### config.mk
export PLATFORM = asap7
export DESIGN_NAME = mano_program_memory_flat
export DESIGN_NICKNAME = d
export VERILOG_FILES = /design/src/rtl/mano_pkg.sv /design/src/rtl/mano_program_memory_if.sv /design/src/rtl/mano_mem_array.sv /design/src/rtl/mano_program_memory.sv /design/src/flat_wrapper.sv
export SDC_FILE = /design/constraint.sdc
export NUM_CORES = 1
export LEC_CHECK = 0
export ABC_CLOCK_PERIOD_IN_PS = 370
export BUFFER_PORTS_ARGS = -buffer_cell BUFx4_ASAP7_75t_R
export CAP_MARGIN = 20
export CORE_AREA = 1 1 14.4 14.6
export CORNER = WC
export CTS_BUF_LIST = BUFx4_ASAP7_75t_R BUFx8_ASAP7_75t_R BUFx16f_ASAP7_75t_R
export DETAILED_ROUTE_END_ITERATION = 16
export DIE_AREA = 0 0 15.4 15.6
export GPL_TIMING_DRIVEN = 0
export HOLD_SLACK_MARGIN = 8.0
export PLACE_DENSITY_LB_ADDON = 0.08
export SLEW_MARGIN = 20
export SYNTH_ARGS = -nofsm -noshare
export SYNTH_HDL_FRONTEND = slang
export SYNTH_SLANG_ARGS = --single-unit
### constraint.sdc
# times in ps, capacitances in fF
create_clock -name SysClk -period 370 [get_ports SysClk]
set_clock_uncertainty 15 [all_clocks]
set_input_delay 37 -clock SysClk [delete_from_list [all_inputs] [get_ports SysClk]]
set_output_delay 37 -clock SysClk [all_outputs]
set_load 5 [all_outputs]
### src/rtl/mano_pkg.sv
// Shared Mano machine definitions: memory geometry and the program-loader state encoding.
// Imported by the program memory and by the datapath.
package mano_pkg;

  localparam int MANO_MEM_DEPTH = 9;
  localparam int MANO_DW        = 8;
  localparam int MANO_AW        = 4;

  typedef enum logic [1:0] {
    IDLE = 2'd0,
    LOAD = 2'd1,
    RUN  = 2'd2
  } mano_ld_state_t;

endpackage

### src/rtl/mano_program_memory_if.sv
// Byte-wide image load port plus the CPU's registered read port.
// The master side is the loader/CPU; the slave side is the program memory.
interface mano_program_memory_if
  import mano_pkg::*;
#(
  parameter int AW = MANO_AW,
  parameter int DW = MANO_DW
);

  logic          ld_req;
  logic          ld_valid;
  logic [DW-1:0] ld_data;
  logic          ld_ready;
  logic [AW-1:0] ld_count;
  logic          cpu_run;

  logic          rd_req;
  logic [AW-1:0] rd_addr;
  logic [DW-1:0] rd_data;
  logic          rd_valid;
  logic          rd_err;

  modport master (
    output ld_req, ld_valid, ld_data, rd_req, rd_addr,
    input  ld_ready, ld_count, cpu_run, rd_data, rd_valid, rd_err
  );

  modport slave (
    input  ld_req, ld_valid, ld_data, rd_req, rd_addr,
    output ld_ready, ld_count, cpu_run, rd_data, rd_valid, rd_err
  );

endinterface

### src/rtl/mano_mem_array.sv
// DEPTH x DW register file: synchronous write, registered range-checked read, async clear.
// Out-of-range reads return zero with an error pulse instead of aliasing.
module mano_mem_array
  import mano_pkg::*;
#(
  parameter int DEPTH = MANO_MEM_DEPTH,
  parameter int AW    = MANO_AW,
  parameter int DW    = MANO_DW
) (
  input  logic          SysClk,
  input  logic          rst_n,
  input  logic          we_i,
  input  logic [AW-1:0] waddr_i,
  input  logic [DW-1:0] wdata_i,
  input  logic          re_i,
  input  logic [AW-1:0] raddr_i,
  output logic [DW-1:0] rdata_o,
  output logic          rvalid_o,
  output logic          rerr_o
);

  logic [DW-1:0] mem_q [DEPTH];
  logic [DW-1:0] rdData_q;
  logic          rdValid_q;
  logic          rdErr_q;

  logic waddrOk;
  logic raddrOk;

  assign waddrOk = (int'(waddr_i) < DEPTH);
  assign raddrOk = (int'(raddr_i) < DEPTH);

  // rd_data only moves on an accepted read so the CPU can sample it late.
  always_ff @(posedge SysClk or negedge rst_n) begin
    if (!rst_n) begin
      for (int i = 0; i < DEPTH; i++) begin
        mem_q[i] <= '0;
      end
      rdData_q  <= '0;
      rdValid_q <= 1'b0;
      rdErr_q   <= 1'b0;
    end else begin
      if (we_i && waddrOk) begin
        mem_q[waddr_i] <= wdata_i;
      end
      rdValid_q <= re_i;
      rdErr_q   <= re_i && !raddrOk;
      if (re_i) begin
        rdData_q <= raddrOk ? mem_q[raddr_i] : '0;
      end
    end
  end

  assign rdata_o  = rdData_q;
  assign rvalid_o = rdValid_q;
  assign rerr_o   = rdErr_q;

endmodule

### src/rtl/mano_program_memory.sv
// Program store ahead of the Mano MBR fetch: loads a full image over the byte port,
// then releases the CPU (cpu_run) and serves registered reads addressed by MAR.
module mano_program_memory
  import mano_pkg::*;
#(
  parameter int DEPTH = MANO_MEM_DEPTH,
  parameter int AW    = MANO_AW,
  parameter int DW    = MANO_DW
) (
  input  logic                   SysClk,
  input  logic                   rst_n,
  mano_program_memory_if.slave   bus
);

  localparam logic [AW-1:0] LastIdx = AW'(DEPTH - 1);

  mano_ld_state_t state_q, state_d;
  logic [AW-1:0]  ldCount_q, ldCount_d;
  logic           ldReady_q;
  logic           cpuRun_q;
  logic           memWe;
  logic           rdEn;

  // A restart request beats a byte offered in the same cycle, so nothing is written then.
  always_comb begin
    state_d   = state_q;
    ldCount_d = ldCount_q;
    memWe     = 1'b0;
    unique case (state_q)
      IDLE: begin
        if (bus.ld_req) begin
          state_d   = LOAD;
          ldCount_d = '0;
        end
      end
      LOAD: begin
        if (bus.ld_req) begin
          ldCount_d = '0;
        end else if (bus.ld_valid) begin
          memWe     = 1'b1;
          ldCount_d = ldCount_q + AW'(1);
          if (ldCount_q == LastIdx) begin
            state_d = RUN;
          end
        end
      end
      RUN: begin
        if (bus.ld_req) begin
          state_d   = LOAD;
          ldCount_d = '0;
        end
      end
      default: begin
        state_d   = IDLE;
        ldCount_d = '0;
      end
    endcase
  end

  // ld_ready/cpu_run are registered from the next state so no input reaches them combinationally.
  always_ff @(posedge SysClk or negedge rst_n) begin
    if (!rst_n) begin
      state_q   <= IDLE;
      ldCount_q <= '0;
      ldReady_q <= 1'b0;
      cpuRun_q  <= 1'b0;
    end else begin
      state_q   <= state_d;
      ldCount_q <= ldCount_d;
      ldReady_q <= (state_d == LOAD);
      cpuRun_q  <= (state_d == RUN);
    end
  end

  // Reads are gated on the current state, so a read issued alongside a reload still completes.
  assign rdEn = (state_q == RUN) && bus.rd_req;

  mano_mem_array #(
    .DEPTH (DEPTH),
    .AW    (AW),
    .DW    (DW)
  ) u_mem (
    .SysClk   (SysClk),
    .rst_n    (rst_n),
    .we_i     (memWe),
    .waddr_i  (ldCount_q),
    .wdata_i  (bus.ld_data),
    .re_i     (rdEn),
    .raddr_i  (bus.rd_addr),
    .rdata_o  (bus.rd_data),
    .rvalid_o (bus.rd_valid),
    .rerr_o   (bus.rd_err)
  );

  assign bus.ld_ready = ldReady_q;
  assign bus.ld_count = ldCount_q;
  assign bus.cpu_run  = cpuRun_q;

endmodule
### src/flat_wrapper.sv
// flat-port wrapper written by rule: the top's interface ports become plain ports
module mano_program_memory_flat import mano_pkg::*;
#(
  parameter int DEPTH = MANO_MEM_DEPTH,
  parameter int AW    = MANO_AW,
  parameter int DW    = MANO_DW
)
  (SysClk, rst_n, bus_ld_req, bus_ld_valid, bus_ld_data, bus_rd_req, bus_rd_addr, bus_ld_ready, bus_ld_count, bus_cpu_run, bus_rd_data, bus_rd_valid, bus_rd_err);
  mano_program_memory_if #(.AW(AW), .DW(DW)) bus_i ();
  input  logic SysClk;
  input  logic rst_n;
  input wire logic [$bits(bus_i.ld_req)-1:0] bus_ld_req;
  input wire logic [$bits(bus_i.ld_valid)-1:0] bus_ld_valid;
  input wire logic [$bits(bus_i.ld_data)-1:0] bus_ld_data;
  input wire logic [$bits(bus_i.rd_req)-1:0] bus_rd_req;
  input wire logic [$bits(bus_i.rd_addr)-1:0] bus_rd_addr;
  output wire logic [$bits(bus_i.ld_ready)-1:0] bus_ld_ready;
  output wire logic [$bits(bus_i.ld_count)-1:0] bus_ld_count;
  output wire logic [$bits(bus_i.cpu_run)-1:0] bus_cpu_run;
  output wire logic [$bits(bus_i.rd_data)-1:0] bus_rd_data;
  output wire logic [$bits(bus_i.rd_valid)-1:0] bus_rd_valid;
  output wire logic [$bits(bus_i.rd_err)-1:0] bus_rd_err;
  assign bus_i.ld_req = bus_ld_req;
  assign bus_i.ld_valid = bus_ld_valid;
  assign bus_i.ld_data = bus_ld_data;
  assign bus_i.rd_req = bus_rd_req;
  assign bus_i.rd_addr = bus_rd_addr;
  assign bus_ld_ready = bus_i.ld_ready;
  assign bus_ld_count = bus_i.ld_count;
  assign bus_cpu_run = bus_i.cpu_run;
  assign bus_rd_data = bus_i.rd_data;
  assign bus_rd_valid = bus_i.rd_valid;
  assign bus_rd_err = bus_i.rd_err;
  mano_program_memory #(.DEPTH(DEPTH), .AW(AW), .DW(DW)) u_core (.SysClk(SysClk), .rst_n(rst_n), .bus(bus_i));
endmodule
==> impl_metrics.env, run 1 <==
export IMPL_status="finished with violations"
export IMPL_violations="negative setup slack"
export IMPL_die_area_um2=240.2
export IMPL_reg2reg_slack_ps=-14
export IMPL_io_pins=33
export IMPL_start_util_pct=39.29
export IMPL_grt_use_total_pct=9.189
export IMPL_place_ws_ps=-44.49
export IMPL_seqCellArea_um2=33.36
export IMPL_vias=5408
export IMPL_p_leak_nw=935.2
export IMPL_cts_root_buf="BUFx4"
export IMPL_grt_pass1_vias=4884
export IMPL_start_kind="flop"
export IMPL_worst_pin_slew_ps=213.4
export IMPL_yosys_register_bits=88
export IMPL_cts_tree="done"
export IMPL_mostFrequentLayoutCells="AO21x1, DFFASRHQNx1, TIEHIx1"
export IMPL_tns_ps=-429.6
export IMPL_power_density_nw_per_um2=6520
export IMPL_vias_per_cell=6.942
export IMPL_drtPass1Iterations=4
export IMPL_ir_worst_vdd_mv=2.086
export IMPL_synth_warnings=1
export IMPL_grt_remaining_overflow=0
export IMPL_clockBufferDepth=2
export IMPL_cts_num_sinks=88
export IMPL_syn_avg_cell_area_um2=0.1379
export IMPL_h_tree_depth=3
export IMPL_clock_fmax_mhz=2605
export IMPL_final_core_util_pct=49.24
export IMPL_post_drt_wl_per_cell_um=2.352
export IMPL_detail_route_wirelength_mm=1.832
export IMPL_yosysUniqueCellTypes=30
export IMPL_drtIter0Drc=131
export IMPL_postLayoutSetupSlackWorst_ps=-13.91
export IMPL_grt_max_degree=35
export IMPL_die_x_um=15.40
export IMPL_endpoint_kind="flop"
export IMPL_hpwl_mm=1.258
export IMPL_coreArea_um2=180.1
export IMPL_antennaDiodeCount=0
export IMPL_totalPowerFinal_w=0.0005781
export IMPL_maxSlewViolCount=0
export IMPL_setup_viol=58
export IMPL_period_minus_slack_ps=383.9
export IMPL_drcViolationCount=0
export IMPL_reg2reg_from="u_core.state_q[0]"
export IMPL_grt_pass1_wl_mm=2.750
export IMPL_cp_arrival_ps=442
export IMPL_syn_area_um2=70.74
export IMPL_hold_class="input port to flop"
export IMPL_multi_input_area_um2=31.46
export IMPL_r2r_end="u_core.u_mem.mem_q[17]"
export IMPL_crit_start="u_core.state_q[0]"
export IMPL_endpoint="u_core.u_mem.mem_q[17]"
export IMPL_drive_gt1_share_pct=29.90
export IMPL_crit_required_ps=428
export IMPL_drt_antenna_violating_nets=0
export IMPL_hold_violations=0
export IMPL_fin_nets=691
export IMPL_place_congestion=0.5717
export IMPL_clk_pin_slew_ps=40
export IMPL_io_buffers=22
export IMPL_synthCells=513
export IMPL_relSlewSlack_pct=33.32
export IMPL_clk_latency_ps=96
export IMPL_final_common_cell="AO21x1"
export IMPL_area_growth_pct=25.33
export IMPL_cts_buffers=9
export IMPL_die_height_um=15.60
export IMPL_finalCritPeriodShare_pct=103.8
export IMPL_crit_fanout=7
export IMPL_crit_type="flop to flop"
export IMPL_rsz0062_at_grt="true"
export IMPL_reg2reg_depth=6
export IMPL_rows=50
export IMPL_cap_violations=0
export IMPL_n_fill_cell=979
export IMPL_holdPathStages=3
export IMPL_seq_area_frac_synth_pct=47.16
==> synthesized netlist by cell type, drive strengths merged <==
master | number | share of area, %
AO21 | 94 | 12
INV | 89 | 5.7
DFFASRHQN | 88 | 47
AND4 | 58 | 8.4
AND2 | 41 | 5.2
BUF | 41 | 5.0
AND3 | 19 | 2.3
AO221 | 14 | 2.9
AOI21 | 10 | 1.6
NAND2 | 9 | 1.1
OA22 | 8 | 1.6
OAI21 | 8 | 1.3
NAND3 | 7 | 1.6
OA21 | 6 | 0.87
OR3 | 5 | 0.62
NOR2 | 4 | 0.49
OA211 | 3 | 0.49
AND5 | 2 | 0.82
AO32 | 2 | 0.33
AO22 | 1 | 0.19
OAI22 | 1 | 0.21
OR4 | 1 | 0.14
OR5 | 1 | 0.16
TIEHI | 1 | 0.062
==> how the worst min path moves through the flow <==
stage | from | end
final | bus_ld_data[1] | u_core.u_mem.mem_q[1]
after global routing | bus_ld_data[1] | u_core.u_mem.mem_q[1]
after CTS | rst_n | u_core.u_mem.mem_q[66]
after detailed placement | rst_n | u_core.u_mem.mem_q[58]
after global placement | u_core.u_mem.mem_q[28] | u_core.u_mem.mem_q[28]
after floorplan | rst_n | u_core.bus.cpu_run
==> cell type report <==
cell class                 instances  area share [%]
clock buffer                      13           1.579
timing repair buffer              63           7.269
multi-input combinational        295           35.49
tie                               88           4.341
clock inverter                     3          0.2302
tap                              100           3.289
inverter                          89           4.605
buffer                            40           5.575
sequential                        88           37.63
==> cells by family after synthesis <==
| logic type | after synthesis | share of synthesized area, % |
|---|---|---|
| AO/OA/AOI/OAI | 147 | 21.29 |
| buffers and inverters | 130 | 10.68 |
| flip-flops | 88 | 47.16 |
| other | 1 | 0.06183 |
| AND/OR/NAND/NOR | 147 | 20.82 |
==> through the flow <==
stage | instance area [um^2] | hold WS [ps] | std cells
6_report | 88.66 | 16.13 | 779
5_1_grt | 88.66 | 9.596 | 779
4_1_cts | 87.39 | 8.395 | 773
3_5_place_dp | 81.20 | 42.83 | 724
3_3_place_gp | 80.54 | 67.43 | 722
2_1_floorplan | 75.38 | -6.248 | 600
==> registers in the layout, summed over array words and instances, names as in the netlist <==
signal	count
u_core.bus.cpu_run	1
u_core.bus.ld_count	4
u_core.state_q	1
u_core.u_mem.mem_q	72
u_core.u_mem.rdata_o	8
u_core.u_mem.rerr_o	1
u_core.u_mem.rvalid_o	1
==> where the power goes <==
group	total (W)	leakage, nW	internal [W]	switching, W
clock	0.000129	25.9	0.0000548	0.0000738
sequential	0.000247	188	0.000222	0.0000244
combinational	0.000203	721	0.000101	0.000101
total	0.000578	935	0.000377	0.000200
==> what timing repair did <==
item	CTS	global route
setup endpoints to repair	88	83
setup buffers	12	2
gates resized for setup	39	17
hold buffers	18	2
pin swaps	15	5
endpoints found under the hold margin	140	6
cloned	4	2
==> routing by layer <==
layer / up-vias / routed length [um] / track usage [%]
M1: 1992 / - / -
M2: 3074 / 802 / 23.63
M3: 324 / 867 / 17.63
M4: 18 / 143 / 1.980
M5: 0 / 18 / 1.679
M6: 0 / 0 / 0
M7: - / 0 / 0
==> worst max-delay path: stages (launching register included) <==
cell	delay (ps)
DFFASRHQNx1	118
INVx4	32
AND4x1	52
BUFx6f	36
BUFx6f	35
AND4x1	44
AO21x1	27
Note: power is estimated with default switching activity, not from simulation.
==> run 2: changes to the inputs <==
- ABC_AREA: unset -> 0
- BUFFER_PORTS_ARGS: -buffer_cell BUFx4_ASAP7_75t_R -> unset
- DONT_BUFFER_PORTS: unset -> 1
==> impl_metrics.env, run 2 (synthesized netlist as in run 1, its figures left out) <==
export IMPL_p_sw_w=0.0001947
export IMPL_totalPowerFinal_w=0.0005646
export IMPL_io_buffers=0
export IMPL_m3_usage_pct=17.35
export IMPL_start_kind="flop"
export IMPL_grt_pass1_wl_mm=2.733
export IMPL_cap_violations=0
export IMPL_finalCritPeriodShare_pct=109.4
export IMPL_final_core_util_pct=47.55
export IMPL_clk_latency_ps=96
export IMPL_coreArea_um2=180.1
export IMPL_cts_root_buf="BUFx4"
export IMPL_antennaDiodeCount=0
export IMPL_p_leak_nw=896.8
export IMPL_use_m2_pct=23.86
export IMPL_hpwl_mm=1.222
export IMPL_worst_pin_slew_ps=199.0
export IMPL_n_fill_cell=1025
export IMPL_grt_busiest_layer="M2"
export IMPL_rsz0062_at_grt="true"
export IMPL_crit_type="flop to flop"
export IMPL_hold_class="input port to flop"
export IMPL_detail_route_wirelength_mm=1.813
export IMPL_period_minus_slack_ps=404.8
export IMPL_clock_fmax_mhz=2470
export IMPL_placed_cell_area_um2=78.29
export IMPL_final_common_cell="AO21x1"
export IMPL_clockBufferDepth=2
export IMPL_drtPass1Iterations=6
export IMPL_grt_max_degree=89
export IMPL_die_area_um2=240.2
export IMPL_fin_nets=677
export IMPL_cts_num_sinks=88
export IMPL_p_sw_share_pct=34.48
export IMPL_power_density_nw_per_um2=6595
export IMPL_clock_power_share_pct=23.4
export IMPL_maxSlewViolCount=0
export IMPL_die_x_um=15.40
export IMPL_drt_antenna_violating_nets=0
export IMPL_p_comb_share_pct=32.8
export IMPL_drtIter0Drc=156
export IMPL_crit_required_ps=422
export IMPL_grt_pass1_vias=4825
export IMPL_postLayoutSetupSlackWorst_ps=-34.85
export IMPL_cp_arrival_ps=457
export IMPL_pwr_share_seq_pct=43.8
export IMPL_die_height_um=15.60
export IMPL_io_pins=33
export IMPL_place_congestion=0.5712
export IMPL_post_drt_wl_per_cell_um=2.370
export IMPL_area_growth_pct=21.02
export IMPL_ir_worst_vdd_mv=1.878
export IMPL_hold_violations=0
export IMPL_violations="negative setup slack"
export IMPL_largest_reg_flops=72
export IMPL_m4_usage_pct=1.964
export IMPL_rows=50
export IMPL_top_register="u_core.u_mem.mem_q"
export IMPL_fin_area_um2=85.61
export IMPL_endpoint_kind="flop"
export IMPL_intPower_w=0.0003690
export IMPL_start_util_pct=39.29
export IMPL_grt_use_total_pct=9.193
export IMPL_setup_viol=73
export IMPL_mostFrequentLayoutCells="AO21x1, DFFASRHQNx1, TIEHIx1"
export IMPL_status="finished with violations"
export IMPL_clk_pin_slew_ps=42
export IMPL_cts_buffers=9
export IMPL_h_tree_depth=3
export IMPL_drcViolationCount=0
export IMPL_drive_gt1_share_pct=27.82
export IMPL_relSlewSlack_pct=37.81
export IMPL_vias=5375
export IMPL_grt_remaining_overflow=0
export IMPL_vias_per_cell=7.026
export IMPL_cts_tree="done"
export IMPL_crit_fanout=8
-- run 2: cell types whose count changed in the layout (fill, tap and decap cells not counted), moves of 2 or more --
| cell | change |
|---|---|
| NAND3x2 | -5 |
| BUFx16f | -2 |
| BUFx8 | +3 |
| BUFx2 | +5 |
| BUFx4f | -5 |
| BUFx6f | +2 |
| BUFx4 | -22 |
| NAND3x1 | +5 |
| BUFx3 | +7 |
-- run 2: critical path, stage by stage, from the launching register on --
cell and delay (ps):
DFFASRHQNx1 119, INVx4 41, AND4x2 63, BUFx6f 35, BUFx12f 28, AND4x1 45, AO21x1 27
-- run 2: layout make-up --
| type | count | area, um^2 | share of cell area [%] |
|---|---|---|---|
| Timing Repair Buffer | 49 | 4.651 | 5.433 |
| Tie cell | 88 | 3.849 | 4.496 |
| Sequential cell | 88 | 33.36 | 38.96 |
| Clock buffer | 13 | 1.473 | 1.720 |
| Multi-Input combinational cell | 294 | 30.43 | 35.54 |
| Tap cell | 100 | 2.916 | 3.406 |
| Clock inverter | 3 | 0.1895 | 0.2214 |
| Buffer | 40 | 4.607 | 5.381 |
| Timing Repair inverter | 1 | 0.05832 | 0.06812 |
| Inverter | 89 | 4.082 | 4.768 |
-- run 2: worst paths after layout --
kind,from,to,slack [ps],cells after the start
max reg2reg,u_core.state_q[0],u_core.u_mem.mem_q[30],-35,6
min,bus_ld_req,u_core.bus.ld_count[2],12,5
max in group asynchronous,rst_n,u_core.u_mem.mem_q[23],248,4
min in group asynchronous,rst_n,u_core.u_mem.mem_q[66],18,4
max,u_core.state_q[0],u_core.u_mem.mem_q[30],-35,6
min reg2reg,u_core.u_mem.mem_q[28],u_core.u_mem.mem_q[28],67,1
-- run 2: timing repair --
item	4_1_cts	5_1_grt
hold buffers	21	1
setup buffers	24	2
endpoints found under the hold margin	166	1
pin swaps	11	17
gates cloned	3	0
endpoints found under the setup margin	85	84
-- run 2: power groups by stage --
stage	registers, W	logic [W]	clock network [W]
after global placement	0.000252	0.000159	0
final	0.000247	0.000185	0.000132
after CTS	0.000247	0.000181	0.000134
after floorplan	0.000248	0.000141	0
after detailed placement	0.000253	0.000159	0
after global routing	0.000249	0.000195	0.000141
-- run 2: routing by layer --
| layer | share of wire (%) | wire length, um | vias up |
|---|---|---|---|
| M7 | 0 | 0 | - |
| M6 | 0 | 0 | 0 |
| M5 | 1.2 | 22 | 0 |
| M4 | 8.8 | 159 | 21 |
| M3 | 47 | 848 | 325 |
| M2 | 43 | 783 | 3064 |
| M1 | - | - | 1965 |
-- run 2: per-stage QoR --
stage	setup WS (ps)	TNS [ps]	hold WS (ps)	instances
6_report	-34.85	-1752	12.08	765
3_3_place_gp	-56.36	-3481	-3.045	700
2_1_floorplan	-23.93	-1023	-6.248	600
4_1_cts	-34.73	-1610	8.619	763
5_1_grt	-42.92	-2255	8.506	765
3_5_place_dp	-57.28	-3610	-3.631	700
==> run 3: changes to the inputs <==
- CORE_AREA: 1 1 14.4 14.6 -> 1 1 12.5 12.7
- CTS_BUF_LIST: BUFx4_ASAP7_75t_R BUFx8_ASAP7_75t_R BUFx16f_ASAP7_75t_R -> unset
- DIE_AREA: 0 0 15.4 15.6 -> 0 0 13.5 13.7
==> impl_metrics.env, run 3 (synthesized netlist as in run 1, its figures left out) <==
export IMPL_status="finished with violations"
export IMPL_violations="negative setup slack"
export IMPL_area_growth_pct=23.10
export IMPL_clk_latency_ps=97
export IMPL_rows=43
export IMPL_clockBufferDepth=2
export IMPL_cts_num_sinks=88
export IMPL_crit_fanout=7
export IMPL_endpoint_kind="flop"
export IMPL_fin_hold_ws_ps=12.94
export IMPL_fin_area_um2=87.09
export IMPL_cts_buffers=9
export IMPL_grt_pass1_vias=4762
export IMPL_start_kind="flop"
export IMPL_die_x_um=13.50
export IMPL_ir_worst_vdd_mv=3.935
export IMPL_top_register="u_core.u_mem.mem_q"
export IMPL_drcViolationCount=0
export IMPL_placed_cell_area_um2=77.89
export IMPL_io_pins=33
export IMPL_vias=5430
export IMPL_cts_tree="done"
export IMPL_drtIter0Drc=157
export IMPL_finalCritPeriodShare_pct=108.6
export IMPL_fin_nets=683
export IMPL_io_buffers=0
export IMPL_reg2reg_from="u_core.state_q[0]"
export IMPL_hold_class="input port to asynchronous set/reset pin"
export IMPL_rsz0062_at_grt="true"
export IMPL_grt_use_total_pct=11.54
export IMPL_hold_violations=0
export IMPL_mostFrequentLayoutCells="AO21x1, DFFASRHQNx1, TIEHIx1"
export IMPL_cp_arrival_ps=456
export IMPL_vias_per_cell=7.173
export IMPL_grt_remaining_overflow=0
export IMPL_detail_route_wirelength_mm=1.738
export IMPL_relSlewSlack_pct=36.80
export IMPL_final_common_cell="AO21x1"
export IMPL_die_area_um2=185.0
export IMPL_h_tree_depth=3
export IMPL_drtPass1Iterations=4
export IMPL_drive_gt1_share_pct=28.91
export IMPL_start_util_pct=53.23
export IMPL_cts_root_buf="BUFx4"
export IMPL_crit_start="u_core.state_q[0]"
export IMPL_clock_fmax_mhz=2489
export IMPL_post_drt_wl_per_cell_um=2.296
export IMPL_postLayoutSetupSlackWorst_ps=-31.71
export IMPL_drt_antenna_violating_nets=0
export IMPL_place_ws_ps=-55.71
export IMPL_p_leak_nw=918.1
export IMPL_power_density_nw_per_um2=6734
export IMPL_tns_ps=-1429
export IMPL_maxSlewViolCount=0
export IMPL_hpwl_mm=1.129
export IMPL_dp_cells=686
export IMPL_instances_no_fill=757
export IMPL_grt_max_degree=89
export IMPL_coreArea_um2=132.9
export IMPL_cap_violations=0
export IMPL_antennaDiodeCount=0
export IMPL_setup_viol=77
export IMPL_place_congestion=0.5745
export IMPL_largest_reg_flops=72
export IMPL_crit_type="flop to flop"
export IMPL_period_minus_slack_ps=401.7
export IMPL_die_height_um=13.70
export IMPL_clk_pin_slew_ps=42
export IMPL_worst_pin_slew_ps=202.3
export IMPL_grt_pass1_wl_mm=2.619
export IMPL_crit_required_ps=424
run 3: cell count changes in the layout (fill, tap and decap cells not counted), sizes merged:
cell  before  now
BUF      102  107
INV       93   94
run 3: area by class of cell:
| type | instances | area, um^2 |
|---|---|---|
| Buffer | 40 | 4.855 |
| Clock buffer | 12 | 1.502 |
| Clock inverter | 4 | 0.2916 |
| Fill cell | 700 | 45.82 |
| Inverter | 89 | 4.053 |
| Multi-Input combinational cell | 294 | 31.20 |
| Sequential cell | 88 | 33.36 |
| Tap cell | 86 | 2.508 |
| Tie cell | 88 | 3.849 |
| Timing Repair Buffer | 55 | 5.409 |
| Timing Repair inverter | 1 | 0.05832 |
run 3: stage by stage:
stage / total power, W / utilization [%]
detailed placement: 0.0004117 / 58.60
finish: 0.0005864 / 65.52
CTS: 0.0005792 / 64.29
global route: 0.0006049 / 65.52
global placement: 0.0004091 / 58.60
floorplan: 0.0003891 / -
run 3: path summary, 6_finish.rpt:
| path | endpoint | slack, ps | cells after the start |
|---|---|---|---|
| max | u_core.u_mem.mem_q[22] | -32 | 6 |
| min | u_core.u_mem.rdata_o[3] | 13 | 4 |
| max reg2reg | u_core.u_mem.mem_q[22] | -32 | 6 |
| min reg2reg | u_core.u_mem.mem_q[60] | 67 | 1 |
| max in group asynchronous | u_core.u_mem.mem_q[14] | 253 | 4 |
| min in group SysClk | u_core.u_mem.mem_q[4] | 14 | 3 |
run 3: critical path: stages (launching register included):
cell and delay [ps]:
DFFASRHQNx1 118, INVx4 42, AND4x1 56, BUFx6f 37, BUFx12f 29, AND4x1 45
AO21x1 28
run 3: per-layer routing:
| layer | track usage, % | wire length, um |
|---|---|---|
| M3 | 21.39 | 836 |
| M4 | 2.809 | 219 |
| M6 | 0 | 0 |
| M2 | 29.85 | 651 |
| M5 | 3.066 | 31 |
| M7 | 0 | 0 |
run 3: what timing repair did:
action                                  4_1_cts  5_1_grt
endpoints found under the setup margin       85       82
hold endpoints to repair                    166        0
cloned                                        6        2
pin swaps                                    11       16
setup buffers                                13       10
hold buffers                                 25        0
run 3: where the power goes:
part	switching, W	leakage, nW	internal [W]
registers	0.0000251	188	0.000222
logic	0.000100	699	0.0000994
clock network	0.0000759	30.9	0.0000626
